$ cat src/rtl/mem_arbiter_pkg.sv
// Shared widths, access-size and FSM encodings, and the misalignment rule for the
// instruction/data RAM arbiter.
package mem_arbiter_pkg;

    localparam int API_ADDR_WIDTH = 32;
    localparam int API_DATA_WIDTH = 32;

    localparam logic [1:0] MEM_SIZE_B = 2'b00;
    localparam logic [1:0] MEM_SIZE_H = 2'b01;
    localparam logic [1:0] MEM_SIZE_W = 2'b10;

    typedef enum logic [1:0] {
        MEM_ARB_IDLE  = 2'b00,
        MEM_ARB_ISSUE = 2'b01,
        MEM_ARB_RESP  = 2'b10
    } mem_arb_state_e;

    typedef enum logic {
        OWN_FETCH = 1'b0,
        OWN_DATA  = 1'b1
    } mem_arb_owner_e;

    // Reserved size and any access not naturally aligned to its size is an error.
    function automatic logic access_misaligned(input logic [1:0] size, input logic [1:0] addr_lo);
        logic bad;
        case (size)
            MEM_SIZE_B: bad = 1'b0;
            MEM_SIZE_H: bad = addr_lo[0];
            MEM_SIZE_W: bad = (addr_lo != 2'b00);
            default:    bad = 1'b1;
        endcase
        return bad;
    endfunction

endpackage

$ cat src/rtl/mem_arbiter_if.sv
// Core-side (fetch + load/store) and RAM-side signals of the arbiter; the arbiter
// uses the slave modport, the core/RAM environment the master modport.
interface mem_arbiter_if;
    import mem_arbiter_pkg::*;

    logic                      if_req;
    logic [API_ADDR_WIDTH-1:0] if_addr;
    logic                      if_gnt;
    logic                      if_rvalid;
    logic [API_DATA_WIDTH-1:0] if_rdata;

    logic                      d_req;
    logic                      d_we;
    logic [1:0]                d_size;
    logic                      d_unsigned;
    logic [API_ADDR_WIDTH-1:0] d_addr;
    logic [API_DATA_WIDTH-1:0] d_wdata;
    logic                      d_gnt;
    logic                      d_rvalid;
    logic [API_DATA_WIDTH-1:0] d_rdata;
    logic                      d_err;

    logic                      mem_en;
    logic [API_ADDR_WIDTH-1:0] mem_addr;
    logic [API_DATA_WIDTH-1:0] mem_wdata;
    logic [3:0]                mem_wr_mask;
    logic [API_DATA_WIDTH-1:0] mem_rdata;

    modport slave (
        input  if_req, if_addr, d_req, d_we, d_size, d_unsigned, d_addr, d_wdata, mem_rdata,
        output if_gnt, if_rvalid, if_rdata, d_gnt, d_rvalid, d_rdata, d_err,
               mem_en, mem_addr, mem_wdata, mem_wr_mask
    );

    modport master (
        output if_req, if_addr, d_req, d_we, d_size, d_unsigned, d_addr, d_wdata, mem_rdata,
        input  if_gnt, if_rvalid, if_rdata, d_gnt, d_rvalid, d_rdata, d_err,
               mem_en, mem_addr, mem_wdata, mem_wr_mask
    );

endinterface

$ cat src/rtl/mem_arbiter_lane_fmt.sv
// Purely combinational byte-lane formatter: store mask/replication with misalign
// detection, and load lane extraction with sign or zero extension.
module mem_lane_fmt
    import mem_arbiter_pkg::*;
(
    input  logic [1:0]                st_size,
    input  logic [1:0]                st_addr_lo,
    input  logic                      st_we,
    input  logic [API_DATA_WIDTH-1:0] st_wdata,
    output logic [3:0]                st_mask,
    output logic [API_DATA_WIDTH-1:0] st_lane_wdata,
    output logic                      st_err,
    input  logic [1:0]                ld_size,
    input  logic [1:0]                ld_addr_lo,
    input  logic                      ld_unsigned,
    input  logic [API_DATA_WIDTH-1:0] ld_rdata,
    output logic [API_DATA_WIDTH-1:0] ld_data
);

    logic [7:0]  lane_b_s;
    logic [15:0] lane_h_s;

    // Store path: erroneous accesses and loads never produce a write mask.
    always_comb begin
        st_err        = access_misaligned(st_size, st_addr_lo);
        st_mask       = 4'b0000;
        st_lane_wdata = {API_DATA_WIDTH{1'b0}};
        if (st_we && !st_err) begin
            case (st_size)
                MEM_SIZE_B: begin
                    st_mask       = 4'b0001 << st_addr_lo;
                    st_lane_wdata = {4{st_wdata[7:0]}};
                end
                MEM_SIZE_H: begin
                    st_mask       = st_addr_lo[1] ? 4'b1100 : 4'b0011;
                    st_lane_wdata = {2{st_wdata[15:0]}};
                end
                MEM_SIZE_W: begin
                    st_mask       = 4'b1111;
                    st_lane_wdata = st_wdata;
                end
                default: begin
                    st_mask       = 4'b0000;
                    st_lane_wdata = {API_DATA_WIDTH{1'b0}};
                end
            endcase
        end else begin
            st_mask       = 4'b0000;
            st_lane_wdata = {API_DATA_WIDTH{1'b0}};
        end
    end

    // Load path: pick the addressed lane, then extend to the full word.
    always_comb begin
        lane_b_s = ld_rdata[{ld_addr_lo, 3'b000} +: 8];
        lane_h_s = ld_addr_lo[1] ? ld_rdata[31:16] : ld_rdata[15:0];
        ld_data  = {API_DATA_WIDTH{1'b0}};
        case (ld_size)
            MEM_SIZE_B: ld_data = ld_unsigned ? {24'h00_0000, lane_b_s} : {{24{lane_b_s[7]}}, lane_b_s};
            MEM_SIZE_H: ld_data = ld_unsigned ? {16'h0000, lane_h_s} : {{16{lane_h_s[15]}}, lane_h_s};
            MEM_SIZE_W: ld_data = ld_rdata;
            default:    ld_data = {API_DATA_WIDTH{1'b0}};
        endcase
    end

endmodule

$ cat src/rtl/mem_arbiter.sv
// Shares the single-ported RAM between instruction fetch and load/store with a fixed
// two-cycle response. Define MEM_ARB_RR_EN for round-robin instead of data-first priority.
module mem_arbiter
    import mem_arbiter_pkg::*;
(
    input  logic         clk,
    input  logic         reset_n,
    mem_arbiter_if.slave bus
);

    mem_arb_state_e state_r;
    mem_arb_state_e state_next_s;
    mem_arb_owner_e owner_r;
    logic [1:0]     size_r;
    logic [1:0]     addr_lo_r;
    logic           we_r;
    logic           unsigned_r;
    logic           err_r;

    logic                      mem_en_r;
    logic [API_ADDR_WIDTH-1:0] mem_addr_r;
    logic [API_DATA_WIDTH-1:0] mem_wdata_r;
    logic [3:0]                mem_wr_mask_r;

    logic grant_ok_s, pick_data_s, gnt_d_s, gnt_i_s, any_gnt_s;
    logic if_rvalid_s, d_rvalid_s, d_err_s;
    logic [API_DATA_WIDTH-1:0] if_rdata_s, d_rdata_s;

    logic [API_ADDR_WIDTH-1:0] req_addr_s;
    logic [1:0]                st_size_s, st_addr_lo_s;
    logic                      st_we_s, st_err_s;
    logic [3:0]                st_mask_s;
    logic [API_DATA_WIDTH-1:0] st_lane_wdata_s, ld_data_s;

`ifdef MEM_ARB_RR_EN
    mem_arb_owner_e last_owner_r;

    // On a tie the port that did not win the previous grant goes first.
    always_comb begin
        if (bus.d_req && bus.if_req) begin
            pick_data_s = (last_owner_r == OWN_FETCH);
        end else begin
            pick_data_s = bus.d_req;
        end
    end

    // Remember which port was granted most recently.
    always_ff @(posedge clk or negedge reset_n) begin
        if (!reset_n) begin
            last_owner_r <= OWN_FETCH;
        end else if (gnt_d_s) begin
            last_owner_r <= OWN_DATA;
        end else if (gnt_i_s) begin
            last_owner_r <= OWN_FETCH;
        end
    end
`else
    // Data port always wins a tie.
    always_comb begin
        pick_data_s = bus.d_req;
    end
`endif

    assign any_gnt_s = gnt_d_s | gnt_i_s;

    // Fetch is presented to the formatter as an aligned word read.
    assign req_addr_s   = gnt_d_s ? bus.d_addr : bus.if_addr;
    assign st_size_s    = gnt_d_s ? bus.d_size : MEM_SIZE_W;
    assign st_addr_lo_s = gnt_d_s ? req_addr_s[1:0] : 2'b00;
    assign st_we_s      = gnt_d_s & bus.d_we;

    mem_lane_fmt u_lane_fmt (
        .st_size       (st_size_s),
        .st_addr_lo    (st_addr_lo_s),
        .st_we         (st_we_s),
        .st_wdata      (bus.d_wdata),
        .st_mask       (st_mask_s),
        .st_lane_wdata (st_lane_wdata_s),
        .st_err        (st_err_s),
        .ld_size       (size_r),
        .ld_addr_lo    (addr_lo_r),
        .ld_unsigned   (unsigned_r),
        .ld_rdata      (bus.mem_rdata),
        .ld_data       (ld_data_s)
    );

    // FSM state register.
    always_ff @(posedge clk or negedge reset_n) begin
        if (!reset_n) begin
            state_r <= MEM_ARB_IDLE;
        end else begin
            state_r <= state_next_s;
        end
    end

    // FSM next-state logic.
    always_comb begin
        state_next_s = state_r;
        case (state_r)
            MEM_ARB_IDLE:  state_next_s = any_gnt_s ? MEM_ARB_ISSUE : MEM_ARB_IDLE;
            MEM_ARB_ISSUE: state_next_s = MEM_ARB_RESP;
            MEM_ARB_RESP:  state_next_s = any_gnt_s ? MEM_ARB_ISSUE : MEM_ARB_IDLE;
            default:       state_next_s = MEM_ARB_IDLE;
        endcase
    end

    // FSM outputs: grants and the response for the current owner; reset forces grants low.
    always_comb begin
        grant_ok_s  = 1'b0;
        if_rvalid_s = 1'b0;
        if_rdata_s  = {API_DATA_WIDTH{1'b0}};
        d_rvalid_s  = 1'b0;
        d_rdata_s   = {API_DATA_WIDTH{1'b0}};
        d_err_s     = 1'b0;
        case (state_r)
            MEM_ARB_IDLE:  grant_ok_s = 1'b1;
            MEM_ARB_ISSUE: grant_ok_s = 1'b0;
            MEM_ARB_RESP: begin
                grant_ok_s = 1'b1;
                if (owner_r == OWN_FETCH) begin
                    if_rvalid_s = 1'b1;
                    if_rdata_s  = bus.mem_rdata;
                end else begin
                    d_rvalid_s = 1'b1;
                    d_err_s    = err_r;
                    d_rdata_s  = (we_r || err_r) ? {API_DATA_WIDTH{1'b0}} : ld_data_s;
                end
            end
            default: grant_ok_s = 1'b0;
        endcase
        gnt_d_s = grant_ok_s & reset_n & pick_data_s;
        gnt_i_s = grant_ok_s & reset_n & bus.if_req & ~pick_data_s;
    end

    // Latch the access at grant; RAM strobes live for exactly the following cycle.
    always_ff @(posedge clk or negedge reset_n) begin
        if (!reset_n) begin
            owner_r       <= OWN_FETCH;
            size_r        <= 2'b00;
            addr_lo_r     <= 2'b00;
            we_r          <= 1'b0;
            unsigned_r    <= 1'b0;
            err_r         <= 1'b0;
            mem_en_r      <= 1'b0;
            mem_addr_r    <= {API_ADDR_WIDTH{1'b0}};
            mem_wdata_r   <= {API_DATA_WIDTH{1'b0}};
            mem_wr_mask_r <= 4'b0000;
        end else if (any_gnt_s) begin
            owner_r       <= gnt_d_s ? OWN_DATA : OWN_FETCH;
            size_r        <= st_size_s;
            addr_lo_r     <= st_addr_lo_s;
            we_r          <= st_we_s;
            unsigned_r    <= gnt_d_s & bus.d_unsigned;
            err_r         <= st_err_s;
            mem_en_r      <= ~st_err_s;
            mem_addr_r    <= st_err_s ? {API_ADDR_WIDTH{1'b0}} : {req_addr_s[API_ADDR_WIDTH-1:2], 2'b00};
            mem_wdata_r   <= st_lane_wdata_s;
            mem_wr_mask_r <= st_mask_s;
        end else begin
            mem_en_r      <= 1'b0;
            mem_addr_r    <= {API_ADDR_WIDTH{1'b0}};
            mem_wdata_r   <= {API_DATA_WIDTH{1'b0}};
            mem_wr_mask_r <= 4'b0000;
        end
    end

    assign bus.if_gnt      = gnt_i_s;
    assign bus.if_rvalid   = if_rvalid_s;
    assign bus.if_rdata    = if_rdata_s;
    assign bus.d_gnt       = gnt_d_s;
    assign bus.d_rvalid    = d_rvalid_s;
    assign bus.d_rdata     = d_rdata_s;
    assign bus.d_err       = d_err_s;
    assign bus.mem_en      = mem_en_r;
    assign bus.mem_addr    = mem_addr_r;
    assign bus.mem_wdata   = mem_wdata_r;
    assign bus.mem_wr_mask = mem_wr_mask_r;

endmodule

$ cat src/flat_wrapper.sv
// flat-port wrapper written by rule: the top's interface ports become plain ports
module mem_arbiter_flat import mem_arbiter_pkg::*;
  (clk, reset_n, bus_if_req, bus_if_addr, bus_d_req, bus_d_we, bus_d_size, bus_d_unsigned, bus_d_addr, bus_d_wdata, bus_mem_rdata, bus_if_gnt, bus_if_rvalid, bus_if_rdata, bus_d_gnt, bus_d_rvalid, bus_d_rdata, bus_d_err, bus_mem_en, bus_mem_addr, bus_mem_wdata, bus_mem_wr_mask);
  mem_arbiter_if bus_i ();
  input  logic clk;
  input  logic reset_n;
  input wire logic [$bits(bus_i.if_req)-1:0] bus_if_req;
  input wire logic [$bits(bus_i.if_addr)-1:0] bus_if_addr;
  input wire logic [$bits(bus_i.d_req)-1:0] bus_d_req;
  input wire logic [$bits(bus_i.d_we)-1:0] bus_d_we;
  input wire logic [$bits(bus_i.d_size)-1:0] bus_d_size;
  input wire logic [$bits(bus_i.d_unsigned)-1:0] bus_d_unsigned;
  input wire logic [$bits(bus_i.d_addr)-1:0] bus_d_addr;
  input wire logic [$bits(bus_i.d_wdata)-1:0] bus_d_wdata;
  input wire logic [$bits(bus_i.mem_rdata)-1:0] bus_mem_rdata;
  output wire logic [$bits(bus_i.if_gnt)-1:0] bus_if_gnt;
  output wire logic [$bits(bus_i.if_rvalid)-1:0] bus_if_rvalid;
  output wire logic [$bits(bus_i.if_rdata)-1:0] bus_if_rdata;
  output wire logic [$bits(bus_i.d_gnt)-1:0] bus_d_gnt;
  output wire logic [$bits(bus_i.d_rvalid)-1:0] bus_d_rvalid;
  output wire logic [$bits(bus_i.d_rdata)-1:0] bus_d_rdata;
  output wire logic [$bits(bus_i.d_err)-1:0] bus_d_err;
  output wire logic [$bits(bus_i.mem_en)-1:0] bus_mem_en;
  output wire logic [$bits(bus_i.mem_addr)-1:0] bus_mem_addr;
  output wire logic [$bits(bus_i.mem_wdata)-1:0] bus_mem_wdata;
  output wire logic [$bits(bus_i.mem_wr_mask)-1:0] bus_mem_wr_mask;
  assign bus_i.if_req = bus_if_req;
  assign bus_i.if_addr = bus_if_addr;
  assign bus_i.d_req = bus_d_req;
  assign bus_i.d_we = bus_d_we;
  assign bus_i.d_size = bus_d_size;
  assign bus_i.d_unsigned = bus_d_unsigned;
  assign bus_i.d_addr = bus_d_addr;
  assign bus_i.d_wdata = bus_d_wdata;
  assign bus_i.mem_rdata = bus_mem_rdata;
  assign bus_if_gnt = bus_i.if_gnt;
  assign bus_if_rvalid = bus_i.if_rvalid;
  assign bus_if_rdata = bus_i.if_rdata;
  assign bus_d_gnt = bus_i.d_gnt;
  assign bus_d_rvalid = bus_i.d_rvalid;
  assign bus_d_rdata = bus_i.d_rdata;
  assign bus_d_err = bus_i.d_err;
  assign bus_mem_en = bus_i.mem_en;
  assign bus_mem_addr = bus_i.mem_addr;
  assign bus_mem_wdata = bus_i.mem_wdata;
  assign bus_mem_wr_mask = bus_i.mem_wr_mask;
  mem_arbiter u_core (.clk(clk), .reset_n(reset_n), .bus(bus_i));
endmodule
$ cat config.mk
export PLATFORM = asap7
export DESIGN_NAME = mem_arbiter_flat
export DESIGN_NICKNAME = d
export VERILOG_FILES = /design/src/rtl/mem_arbiter_pkg.sv /design/src/rtl/mem_arbiter_if.sv /design/src/rtl/mem_arbiter_lane_fmt.sv /design/src/rtl/mem_arbiter.sv /design/src/flat_wrapper.sv
export SDC_FILE = /design/constraint.sdc
export NUM_CORES = 1
export LEC_CHECK = 0
export BUFFER_PORTS_ARGS = -buffer_cell BUFx3_ASAP7_75t_R
export CORE_ASPECT_RATIO = 1.4
export CORE_MARGIN = 1
export CORE_UTILIZATION = 43
export CORNER = BC
export CTS_CLUSTER_SIZE = 8
export DETAILED_ROUTE_END_ITERATION = 8
export GPL_ROUTABILITY_DRIVEN = 0
export GPL_TIMING_DRIVEN = 0
export PLACE_DENSITY = 0.75
export SYNTH_ARGS = -nofsm -noshare
export SYNTH_HDL_FRONTEND = slang
export SYNTH_SLANG_ARGS = --single-unit
$ cat constraint.sdc
# times in ps, capacitances in fF
create_clock -name clk -period 190 [get_ports clk]
set_input_delay 28.5 -clock clk [delete_from_list [all_inputs] [get_ports clk]]
set_output_delay 28.5 -clock clk [all_outputs]
set_load 2 [all_outputs]
# Word level (Yosys, flattened, before mapping)
# Index checks and enable logic that the tools add are counted.
[word_totals]
ff_bits = 79
input_bits = 136
out_inout_bits = 138
[op_classes]
eq_ne = 6
shifts = 2
muxes = 33
bitwise_logic = 9
n_reduce_logical = 8
[ops]
columns = ["op", "count"]
rows = [
  ["2-to-1 mux 32 bit", 12],
  ["one-hot mux 32 bit (3 select lines)", 2],
  ["variable part select 32 x 6 -> 8 bit", 1],
  ["2-to-1 mux 16 bit", 1],
  ["2-to-1 mux 4 bit", 3],
  ["one-hot mux 4 bit (3 select lines)", 1],
  ["2-to-1 mux 1 bit", 10],
  ["AND 1 bit", 6],
  ["== test 2 x 1 -> 1 bit (second input constant)", 3],
  ["== test 2 bit (second input constant)", 3],
  ["zero test 2 bit", 3],
  ["2-to-1 mux 2 bit", 2],
  ["one-hot mux 2 bit (2 select lines)", 1],
  ["<< shifter 1 x 2 -> 4 bit (first input constant)", 1],
  ["one-hot mux 1 bit (3 select lines)", 1],
  ["NOT 1 bit", 2],
  ["nonzero test 2 bit", 1],
  ["OR reduction 2 bit", 1],
  ["logical AND 1 bit", 1],
  ["zero test 1 bit", 1],
  ["logical OR 1 bit", 1],
  ["bitwise OR 1 bit", 1],
]

# Logic depth before layout (Yosys ltp)
# Gate-level depths: netlist of run 1.
[logic_depth]
depth_word = 13
depth_mapped = 8
depth_no_buf = 7

# By module
# Synthesis of run 1 repeated with hierarchy kept, for this count alone.
[hier_totals]
hier_cells = 518
hier_area_um2 = 68.934
[by_module_without_submodules]
columns = ["module", "n_inst", "cells_each", "area_per_inst_um2", "seq_area_each_um2"]
rows = [
  ["mem_arbiter", 1, 336, 50.316, 29.189],
  ["mem_lane_fmt", 1, 182, 18.619, 0.000],
]

# Least setup slack after synthesis of run 1
# Ideal clock, no wire load.
[synth_path]
kind = "reg2out"
start = "register u_core.addr_lo_r[1]"
end = "output bus_d_rdata[21]"
t_arrival_ps = 176.0
required_time_ps = 161.5
setup_slack_ps = -14.5
stages_incl_launch_ff = 8
n_path_buf = 2
path_cell_list = "DFFASRHQNx1 > BUFx3 > AND2x2 > AO21x1 > AND3x1 > OA21x2 > BUFx2 > OA21x2"
[synth_between]
elab_chain_cells = 6
word_cells_on_any_way = 8
[synth_lines]
columns = ["element", "line", "rtl"]
rows = [
  ["start: declaration", "mem_arbiter.sv:15", "logic [1:0] addr_lo_r;"],
  ["start signal: assignment", "mem_arbiter.sv:151", "addr_lo_r <= st_addr_lo_s;"],
  ["variable part select 32 x 6 -> 8 bit or 2-to-1 mux 16 bit (tied branches)", "mem_arbiter_lane_fmt.sv:55, mem_arbiter_lane_fmt.sv:56", ""],
  ["2-to-1 mux 32 bit (on tied branches)", "mem_arbiter_lane_fmt.sv:59, mem_arbiter_lane_fmt.sv:60", ""],
  ["one-hot mux 32 bit (3 select lines) (*)", "mem_arbiter_lane_fmt.sv:58", "case (ld_size)"],
  ["2-to-1 mux 32 bit (*)", "mem_arbiter.sv:126", "d_rdata_s = (we_r || err_r) ? {API_DATA_WIDTH{1'b0}} : ld_data_s;"],
  ["2-to-1 mux 32 bit (*)", "mem_arbiter.sv:120", "if (owner_r == OWN_FETCH) begin"],
  ["2-to-1 mux 32 bit (*)", "mem_arbiter.sv:115", "case (state_r)"],
  ["end: declaration", "flat_wrapper.sv:21", "output wire logic [$bits(bus_i.d_rdata)-1:0] bus_d_rdata;"],
]
# Every way passes the cells marked *; elsewhere a longest branch is shown, timed or not.

# Worst setup path after layout of run 1
[layout_path]
start = "register u_core.addr_lo_r[1]"
end = "output bus_d_rdata[12]"
# The elaborated chain is that of the path after synthesis.

==> results.md, run 1 <==
- The max-slew violation count was 0.
- Entering global routing, the biggest net connects between 40 and 50 pins.
- Global routing consumed, over all layers together, roughly an eighth of the routing resources.
- Relative to the synthesized area, the layout overhead comes to 73.0%.
- CTS placed an instance of BUFx4_ASAP7_75t_R at the clock tree root.
- The die is around 17 µm tall.
- For this design the top-level I/O count stands at roughly 270.
- In this run the remaining antenna-violating nets after routing total 0.
- Cells fill about three quarters of the core in the end.
- The type of the worst setup path is register to primary output.
- The share of total power in the clock network is a little over a quarter.
- Of the total power, combinational logic draws 44.6%.
- The final net count is approximately 1.1k.
- The worst setup path is captured at a primary output.
- In this run the static leakage power is slightly below 0.08 µW.
- By area the synthesized netlist is led by DFFASRHQNx1_ASAP7_75t_R 44%, AND2x2_ASAP7_75t_R 19%, AO21x1_ASAP7_75t_R 8.8%.
- After detailed routing, the M4 layer carries approximately 300 µm of wire.
- The pre-antenna-repair detailed-routing pass consisted of 6 iterations.
- Wires add up to 2.16 mm.
- Of the available clock period, the critical path in the final layout requires 137%.
- The starting density of the core is between 40% and 50%.
- The top cell type by total area after synthesis is DFFASRHQNx1_ASAP7_75t_R.
- Subtracting the final worst setup slack from the clock period gives 261 ps.
- Setup repair after global routing could not meet its margin everywhere.
- The register share of total power is 29.2%.
- Summed over all nets, wire length on M3 after detailed routing comes to around 1.1 mm.
- The most frequently used flop master after synthesis is DFFASRHQNx1_ASAP7_75t_R.
- The count of final hold-check violations was 0.
- The CTS tree is done.
- The worst hold path class is input pin to register.
- The required arrival time at the worst endpoint is between 150 and 200 ps.
- Across all layers, the routed design uses 6533 vias.
- After detailed routing, the average wire length per cell comes to 2.03 µm.
- For this run, the number of Yosys warnings is 1.
- The number of global-route vias before repair was between 6k and 7k.
- The layout cell share with drive strength beyond 1 is around three fifths.
- Setup slack on the critical path of the routed design comes to -70.8 ps.
- The synthesized netlist contains 30 unique library cells.
- Synthesis handed over a netlist of between 500 and 600 instances.
- The deepest level of the CTS H-tree is 3.
- The share of async-settable or async-resettable flops after synthesis is between 90% and 100%.
- The repair_antennas step left the layout with diodes totalling 0.
- The worst clock skew is 2.35 ps.
- The ratio of total power to cell area is roughly 13000 nW/µm².
- A synthesized cell averages 0.128 µm².
- The total grt overflow is 0.
- During placement, the flow inserted port buffers numbering 268.
- After synthesis the netlist holds a flip-flop and latch count of 77.
- Net switching is roughly a third of the power.
- At the pin with the least slew margin, the transition time is approximately 160 ps.
- Summed over its instances, the top area cell type makes up between 40% and 50% of the synthesized netlist area.
- The tool flagged a number of max-cap violations equal to 0.
- For this design, the sink count on the clock tree is between 70 and 80.
- The maximum fanout count along the critical path is 8.
- The region available for standard cell placement spans roughly 150 µm².
- The first-pass GRT wire length is ~3.2 mm.
- The relative slew slack is 48.8%.
- The run finished, with violations left.
- The portion of the post-synthesis area used by sequential elements is around 44%.
- Once placement completed, the tool counted placed cells totaling between 900 and 1k.
- The clock passes through at most 2 buffers.
- The data arrival time of the worst path is between 200 and 250 ps.
- The CTS buffer count is 9.
- The sum of routed wire segments on M2 is 593 µm.
- The most common cell in the netlist is AND2x2_ASAP7_75t_R.
- After synthesis the cells add up to 66.3 µm².
- The via density per instance is slightly above 6.
- Along the worst hold path, the cell count comes to 3.
- The clock network latency to the later pin of the worst-skew pair is between 40 and 50 ps.
- The post-detailed-route DRC marker count is 0.
- The floorplan step set the die width to between 10 and 15 µm.
- The final number of setup-violating endpoints is between 100 and 150.
- The detailed router finished its first iteration with ~120 violations.
- The cell internal power dissipation is between 900 and 1000 µW.
- The final reports fail on setup timing.
- The critical path startpoint category is a register.
- The maximum achievable frequency is approximately 3.8 GHz.
- Measured in cells, the most critical reg-to-reg path has a length of 10.
- The area enclosed by the die boundary is between 200 and 250 µm².
- After synthesis, the most frequently instantiated cells are 146 x AND2x2_ASAP7_75t_R, 80 x INVx1_ASAP7_75t_R, 77 x DFFASRHQNx1_ASAP7_75t_R.
- Clock-pin slew was measured on the worst setup and hold paths at slightly below 20 ps.
- Detailed placement ended at an HPWL of around 1.6 mm.
- The worst ir drop on vdd is 4.34 mV.
- The analysis attributes to net switching a power of 516 µW.
- The finished layout holds about 1.1k standard cells, fillers aside.
- The initialized floorplan defines between 50 and 60 standard-cell rows.
[logic make-up after synthesis]
group	synth area share (%)
buffers and inverters	9.63
AO/OA/AOI/OAI	21.2
flip-flops	44.0
AND/OR/NAND/NOR	25.0
other	0.132
[routing by layer]
metal | track usage (%) | share of wire [%] | up-vias
M1 | - | - | 2481
M5 | 5.28 | 6.8 | 0
M4 | 5.59 | 14 | 134
M6 | 0 | 0 | 0
M2 | 20.9 | 27 | 3352
M7 | 0 | 0 | -
M3 | 27.3 | 52 | 566
[cell usage in the layout (no fill, tap or decap), drive strengths merged, types with 4 or more instances in the layout]
master	netlist	routed
AND3	26	26
NAND2	4	4
AO222	7	7
BUF	35	391
AND2	147	147
TIEHI	1	77
DFFASRHQN	77	77
OA21	20	20
AO21	67	67
INV	82	86
AO32	29	29
[stage by stage]
step / setup TNS, ps / cell area [µm²] / total power (µW) / setup WS [ps] / hold WS (ps)
5_1_grt: -6531 / 115 / 1510 / -77.9 / 0.114
6_report: -5815 / 115 / 1470 / -70.8 / 2.53
3_3_place_gp: -6295 / 97.6 / 946 / -86.8 / 38.4
4_1_cts: -5452 / 112 / 1430 / -70.9 / 0.920
2_1_floorplan: -250 / 71.0 / 757 / -6.83 / 11.6
3_5_place_dp: -6489 / 97.6 / 952 / -88.2 / 39.3
[sequential cells by signal (all words and copies together), names as in the netlist, 2 cells and up]
name,cells
u_core.state_r,2
u_core.bus.mem_addr,30
u_core.bus.mem_wdata,32
u_core.addr_lo_r,2
u_core.bus.mem_wr_mask,4
u_core.size_r,2
[power by group through the flow]
stage                     combinational, µW  clock [µW]  sequential, µW
after global routing                    678         404             431
after floorplan                         318           0             439
final                                   656         384             430
after CTS                               618         386             430
after global placement                  505           0             441
after detailed placement                511           0             441
[final timing paths]
| path | start | end | slack [ps] |
|---|---|---|---|
| setup / recovery | u_core.addr_lo_r[1]$_DFFE_PN0P_ | bus_d_rdata[12] | -71 |
| hold / removal | bus_d_wdata[21] | u_core.bus.mem_wdata[21]$_DFF_PN0_ | 3 |
| setup reg to reg | u_core.state_r[0]$_DFF_PN0_ | u_core.bus.mem_wdata[7]$_DFF_PN0_ | -39 |
| hold reg to reg | u_core.we_r$_DFFE_PN0P_ | u_core.we_r$_DFFE_PN0P_ | 39 |
| max in group asynchronous | reset_n | u_core.bus.mem_wdata[23]$_DFF_PN0_ | 124 |
| min in group asynchronous | reset_n | u_core.bus.mem_addr[25]$_DFF_PN0_ | 3 |
[worst max-delay path: stages (launching register included)]
cell	delay (ps)
DFFASRHQNx1_ASAP7_75t_R	50
BUFx3_ASAP7_75t_R	20
AND2x4_ASAP7_75t_R	13
AO21x1_ASAP7_75t_R	17
AO32x1_ASAP7_75t_R	25
AND3x4_ASAP7_75t_R	26
AO21x1_ASAP7_75t_R	18
BUFx3_ASAP7_75t_R	14
[final cells by class]
cell class              count  area [µm²]
multi-input cells         322        36.1
well taps                 108        3.15
inverters                  82        3.66
tie cells                  79        3.46
clock buffers              12        1.24
flip-flops and latches     77        29.2
plain buffers              33        3.82
fillers                   758        37.2
repair buffers            346        33.8
clock inverters             4       0.379
[repair_timing]
item / CTS / global route
resized for setup: 205 / 28
gates cloned: 11 / 0
hold endpoints to repair: 19 / 3
setup buffers: 27 / 16
hold buffers: 22 / 3
endpoints found under the setup margin: 133 / 137
pin swaps: 19 / 35
(Power assumes the default switching activity.)
==> inputs of run 2 (changes only) <==
--- a/config.mk
+++ b/config.mk
@@ -9,5 +9,5 @@
 export CORE_ASPECT_RATIO = 1.4
 export CORE_MARGIN = 1
-export CORE_UTILIZATION = 43
+export CORE_UTILIZATION = 30
 export CORNER = BC
 export CTS_CLUSTER_SIZE = 8
@@ -15,5 +15,5 @@
 export GPL_ROUTABILITY_DRIVEN = 0
 export GPL_TIMING_DRIVEN = 0
-export PLACE_DENSITY = 0.75
+export PLACE_DENSITY = 0.55
 export SYNTH_ARGS = -nofsm -noshare
 export SYNTH_HDL_FRONTEND = slang
==> constraint.sdc (replaced) <==
# times in ps, capacitances in fF
create_clock -name clk -period 190 [get_ports clk]
set_input_delay 38 -clock clk [delete_from_list [all_inputs] [get_ports clk]]
set_output_delay 38 -clock clk [all_outputs]
set_load 2 [all_outputs]
==> run 2 against run 1 <==
The flow still finishes with violations (setup timing). Sequential cell count did not move. Clock power rose by 6.8%. Via count fell by 3.4%. Register-to-register slack improved by 5 ps. Wire length rose by 0.51%. Clock-buffer cell count fell by 3. Sequential share of layout area rose by 0.85 points. Global-route usage fell by 3.0 points. Clock skew rose by 0.46 ps. Worst hold slack improved by 1.1 ps. Critical path depth did not move.
==> results.md, run 2 (synthesis results as in run 1) <==
- The flow ran to the end, but the final reports show violations.
- The checks that failed: setup timing.
- The top-level I/O count is 274 (unchanged).
- The cell class contributing the biggest share of worst-path delay is compound AO/OA/AOI/OAI gates.
- The footprint of the multi-input gates came to 34.6 µm² (-4.2%).
- The register area is 29.2 µm² (unchanged).
- The number of violations of the max-capacitance limit was 0 (unchanged).
- The area added between synthesis and finish is 67.4%.
- The static leakage power is 0.0731 µW (-7.7%).
- The post-route fraction of the period consumed by the critical path is 143% (+5.6 points).
- The clock tree root buffer cell is BUFx4_ASAP7_75t_R.
- The most common library cell in the layout ignoring fill and taps is BUFx3_ASAP7_75t_R.
- The number of global-route vias before repair was 6122 (-4.9%).
- The half-perimeter wire length of the detailed placement result is 1.73 mm (+6.5%).
- The antenna diode instance count came to 0 (unchanged).
- The cell area after placement was 98.2 µm² (+0.63%).
- The final routed wirelength across all metal layers is 2.17 mm (+0.51%).
- The final net count is 1066 (-1.8%).
- The register share of total power was 29.4% (+0.2 points).
- The ratio of total power to cell area came to 13100 nW/µm² (+2.3%).
- The flip-flop count of the largest register after layout is 32 (unchanged).
- The number of fill cells in the layout was 1221 (+61%).
- The final setup slack of the worst path is -81.3 ps (-10.6 ps).
- The proportion of power drawn by combinational gates is 42.4% (-2.2 points).
- The endpoint type of the worst setup path is a primary output.
- The maximum number of pins on one net before global-route repair came to 42 (-2.3%).
- The global-route usage over all layers came to 9.13% (-3.0 points).
- The relative slew slack was 46.9% (-1.9 points).
- The final instance area was 111 µm² (-3.2%).
- The worst ir drop on vdd came to 4.01 mV (-7.6%).
- Setup repair after global routing could not meet its margin everywhere.
- Walking the worst path, the cells encountered are AND2x2, AO21x1, OA211x2, OA21x2, BUFx6f, OA21x2, BUFx3.
- The slowest stage of the critical path belongs to the cell DFFASRHQNx1_ASAP7_75t_R.
- The top cell types in the final layout, fill and taps aside, are 280 x BUFx3_ASAP7_75t_R, 86 x AND2x2_ASAP7_75t_R, 78 x INVx1_ASAP7_75t_R.
- The total vias in the final route came to 6314 (-3.4%).
- The sink count of the clock tree is 77 (unchanged).
- The final number of setup-violating endpoints came to 136 (-0.73%).
- The vertical die dimension was 19.6 µm (+17%).
- STA classifies the critical path startpoint as a register.
- The routed length per instance came to 2.04 µm (+0.51%).
- The most numerous cell type found on the critical path is OA21x2_ASAP7_75t_R.
- The number of port buffers came to 268 (unchanged).
- The cell internal power dissipation is 911 µW (-4.5%).
- The CTS buffer count is 9 (unchanged).
- The overall die width is 14.6 µm (+17%).
- The via density per instance is 5.94 (-3.4%).
- The site row count came to 64 (+19%).
- The maximum fanout count along the critical path was 6 (-2).
- The number of antenna-violating nets in the routed design was 0 (unchanged).
- The final critical path time including I/O delays and setup is 271 ps (+10.6 ps).
- The first-pass GRT wire length is 3.25 mm (+1.3%).
- The transition time at the pin with the least slew margin came to 170 ps (+5.97 ps).
- The first-pass iteration count of the detailed router is 3 (-3).
- The number of buffer and inverter instances along the worst setup path is 2 (unchanged).
- The layout cell share with drive strength beyond 1 was 60.7% (-0.72 points).
- The proportion of total power due to net switching is 37.4% (+2.3 points).
- The starting density of the core is 30.6% (-13 points).
- The clock network latency to the later pin of the worst-skew pair is 48 ps (+2 ps).
- The share of total power in the clock network came to 28.2% (+2.1 points).
- The post-detailed-route DRC marker count came to 0 (unchanged).
- The maximum achievable frequency is 3.69 GHz (-3.9%).
- The max-slew violation count came to 0 (unchanged).
- The required arrival time at the worst endpoint is 152 ps (-10 ps).
- The area enclosed by the die boundary was 285 µm² (+37%).
- The data arrival time of the worst path came to 233 ps (about the same).
- The CTS tree is done.
- The switching power is 544 µW (+5.4%).
- The worst clock skew was 2.81 ps (+0.460 ps).
- The count of routing violations after the opening detailed-route iteration was 136 (+16%).
- The delay of the slowest critical-path stage is 51 ps (about the same).
- The deepest level of the CTS H-tree was 3 (unchanged).
- In this run the worst hold path is classified as input pin to register.
- The clock transition time at the flip-flop clock pins of the worst setup and hold paths was 20 ps (about the same).
- The largest buffer count on any clock path was 2 (unchanged).
- The type of the worst setup path is register to primary output.
- The total grt overflow was 0 (unchanged).
- The count of final hold-check violations came to 0 (unchanged).
- The total negative slack for setup checks came to -6082 ps (-267 ps).
- The utilization of the core after routing is 51.3% (-24 points).
- The core area is 216 µm² (+42%).
## run 2: changes by cell type in the layout (fill, tap and decap cells not counted), sizes merged
cell / previous run / this run
NOR2: 3 / 4
BUF: 391 / 367
CKINVDC: 0 / 3
## run 2: final timing paths
check,startpoint,depth (start not counted),slack [ps],end
worst max-delay path,u_core.addr_lo_r[1]$_DFFE_PN0P_,7,-81,bus_d_rdata[18]
worst max register to register,u_core.state_r[0]$_DFF_PN0_,9,-34,u_core.bus.mem_wdata[7]$_DFF_PN0_
worst min-delay path,bus_d_size[1],2,4,u_core.bus.mem_wr_mask[0]$_DFF_PN0_
max in group asynchronous,reset_n,2,129,u_core.bus.mem_wdata[31]$_DFF_PN0_
min in group asynchronous,reset_n,2,17,u_core.bus.mem_wdata[30]$_DFF_PN0_
worst min register to register,u_core.we_r$_DFFE_PN0P_,1,38,u_core.we_r$_DFFE_PN0P_
## run 2: area by class of cell
| class | instances | share of cell area [%] |
|---|---|---|
| plain buffers | 35 | 3.56 |
| clock buffers | 9 | 0.827 |
| clock inverters | 7 | 1.29 |
| inverters | 82 | 3.31 |
| multi-input cells | 323 | 31.1 |
| flip-flops and latches | 77 | 26.3 |
| well taps | 128 | 3.36 |
| tie cells | 79 | 3.11 |
| repair buffers | 323 | 27.1 |
## run 2: metal layers
| metal | up-vias | GRT usage, % | wire [µm] | part of all wire [%] |
|---|---|---|---|---|
| M1 | 2442 | - | - | - |
| M2 | 3260 | 16.5 | 659 | 30 |
| M3 | 485 | 18.9 | 1060 | 49 |
| M4 | 127 | 4.78 | 291 | 13 |
| M5 | 0 | 4.59 | 158 | 7.3 |
| M6 | 0 | 0 | 0 | 0 |
| M7 | - | 0 | 0 | 0 |
## run 2: what timing repair did
item | 4_1_cts | 5_1_grt
hold endpoints to repair | 43 | 2
gates resized for setup | 114 | 40
gates cloned | 10 | 2
endpoints found under the setup margin | 138 | 135
pin swaps | 15 | 35
hold buffers | 10 | 2
setup buffers | 16 | 16
## run 2: power by group through the flow
stage / logic (µW) / registers, µW / clock network (µW)
floorplan: 318 / 439 / 0
global placement: 510 / 441 / 0
detailed placement: 514 / 441 / 0
CTS: 584 / 428 / 419
global route: 642 / 429 / 438
finish: 617 / 427 / 410
## run 2: through the flow
step	cells	setup WS [ps]	total power (µW)	hold slack, ps
final	1063	-81.3	1450	3.59
after global routing	1063	-89.4	1510	2.58
after floorplan	595	-16.3	757	21.1
after detailed placement	991	-113	955	38.8
after global placement	991	-108	951	39.0
after CTS	1043	-82.4	1430	0.242
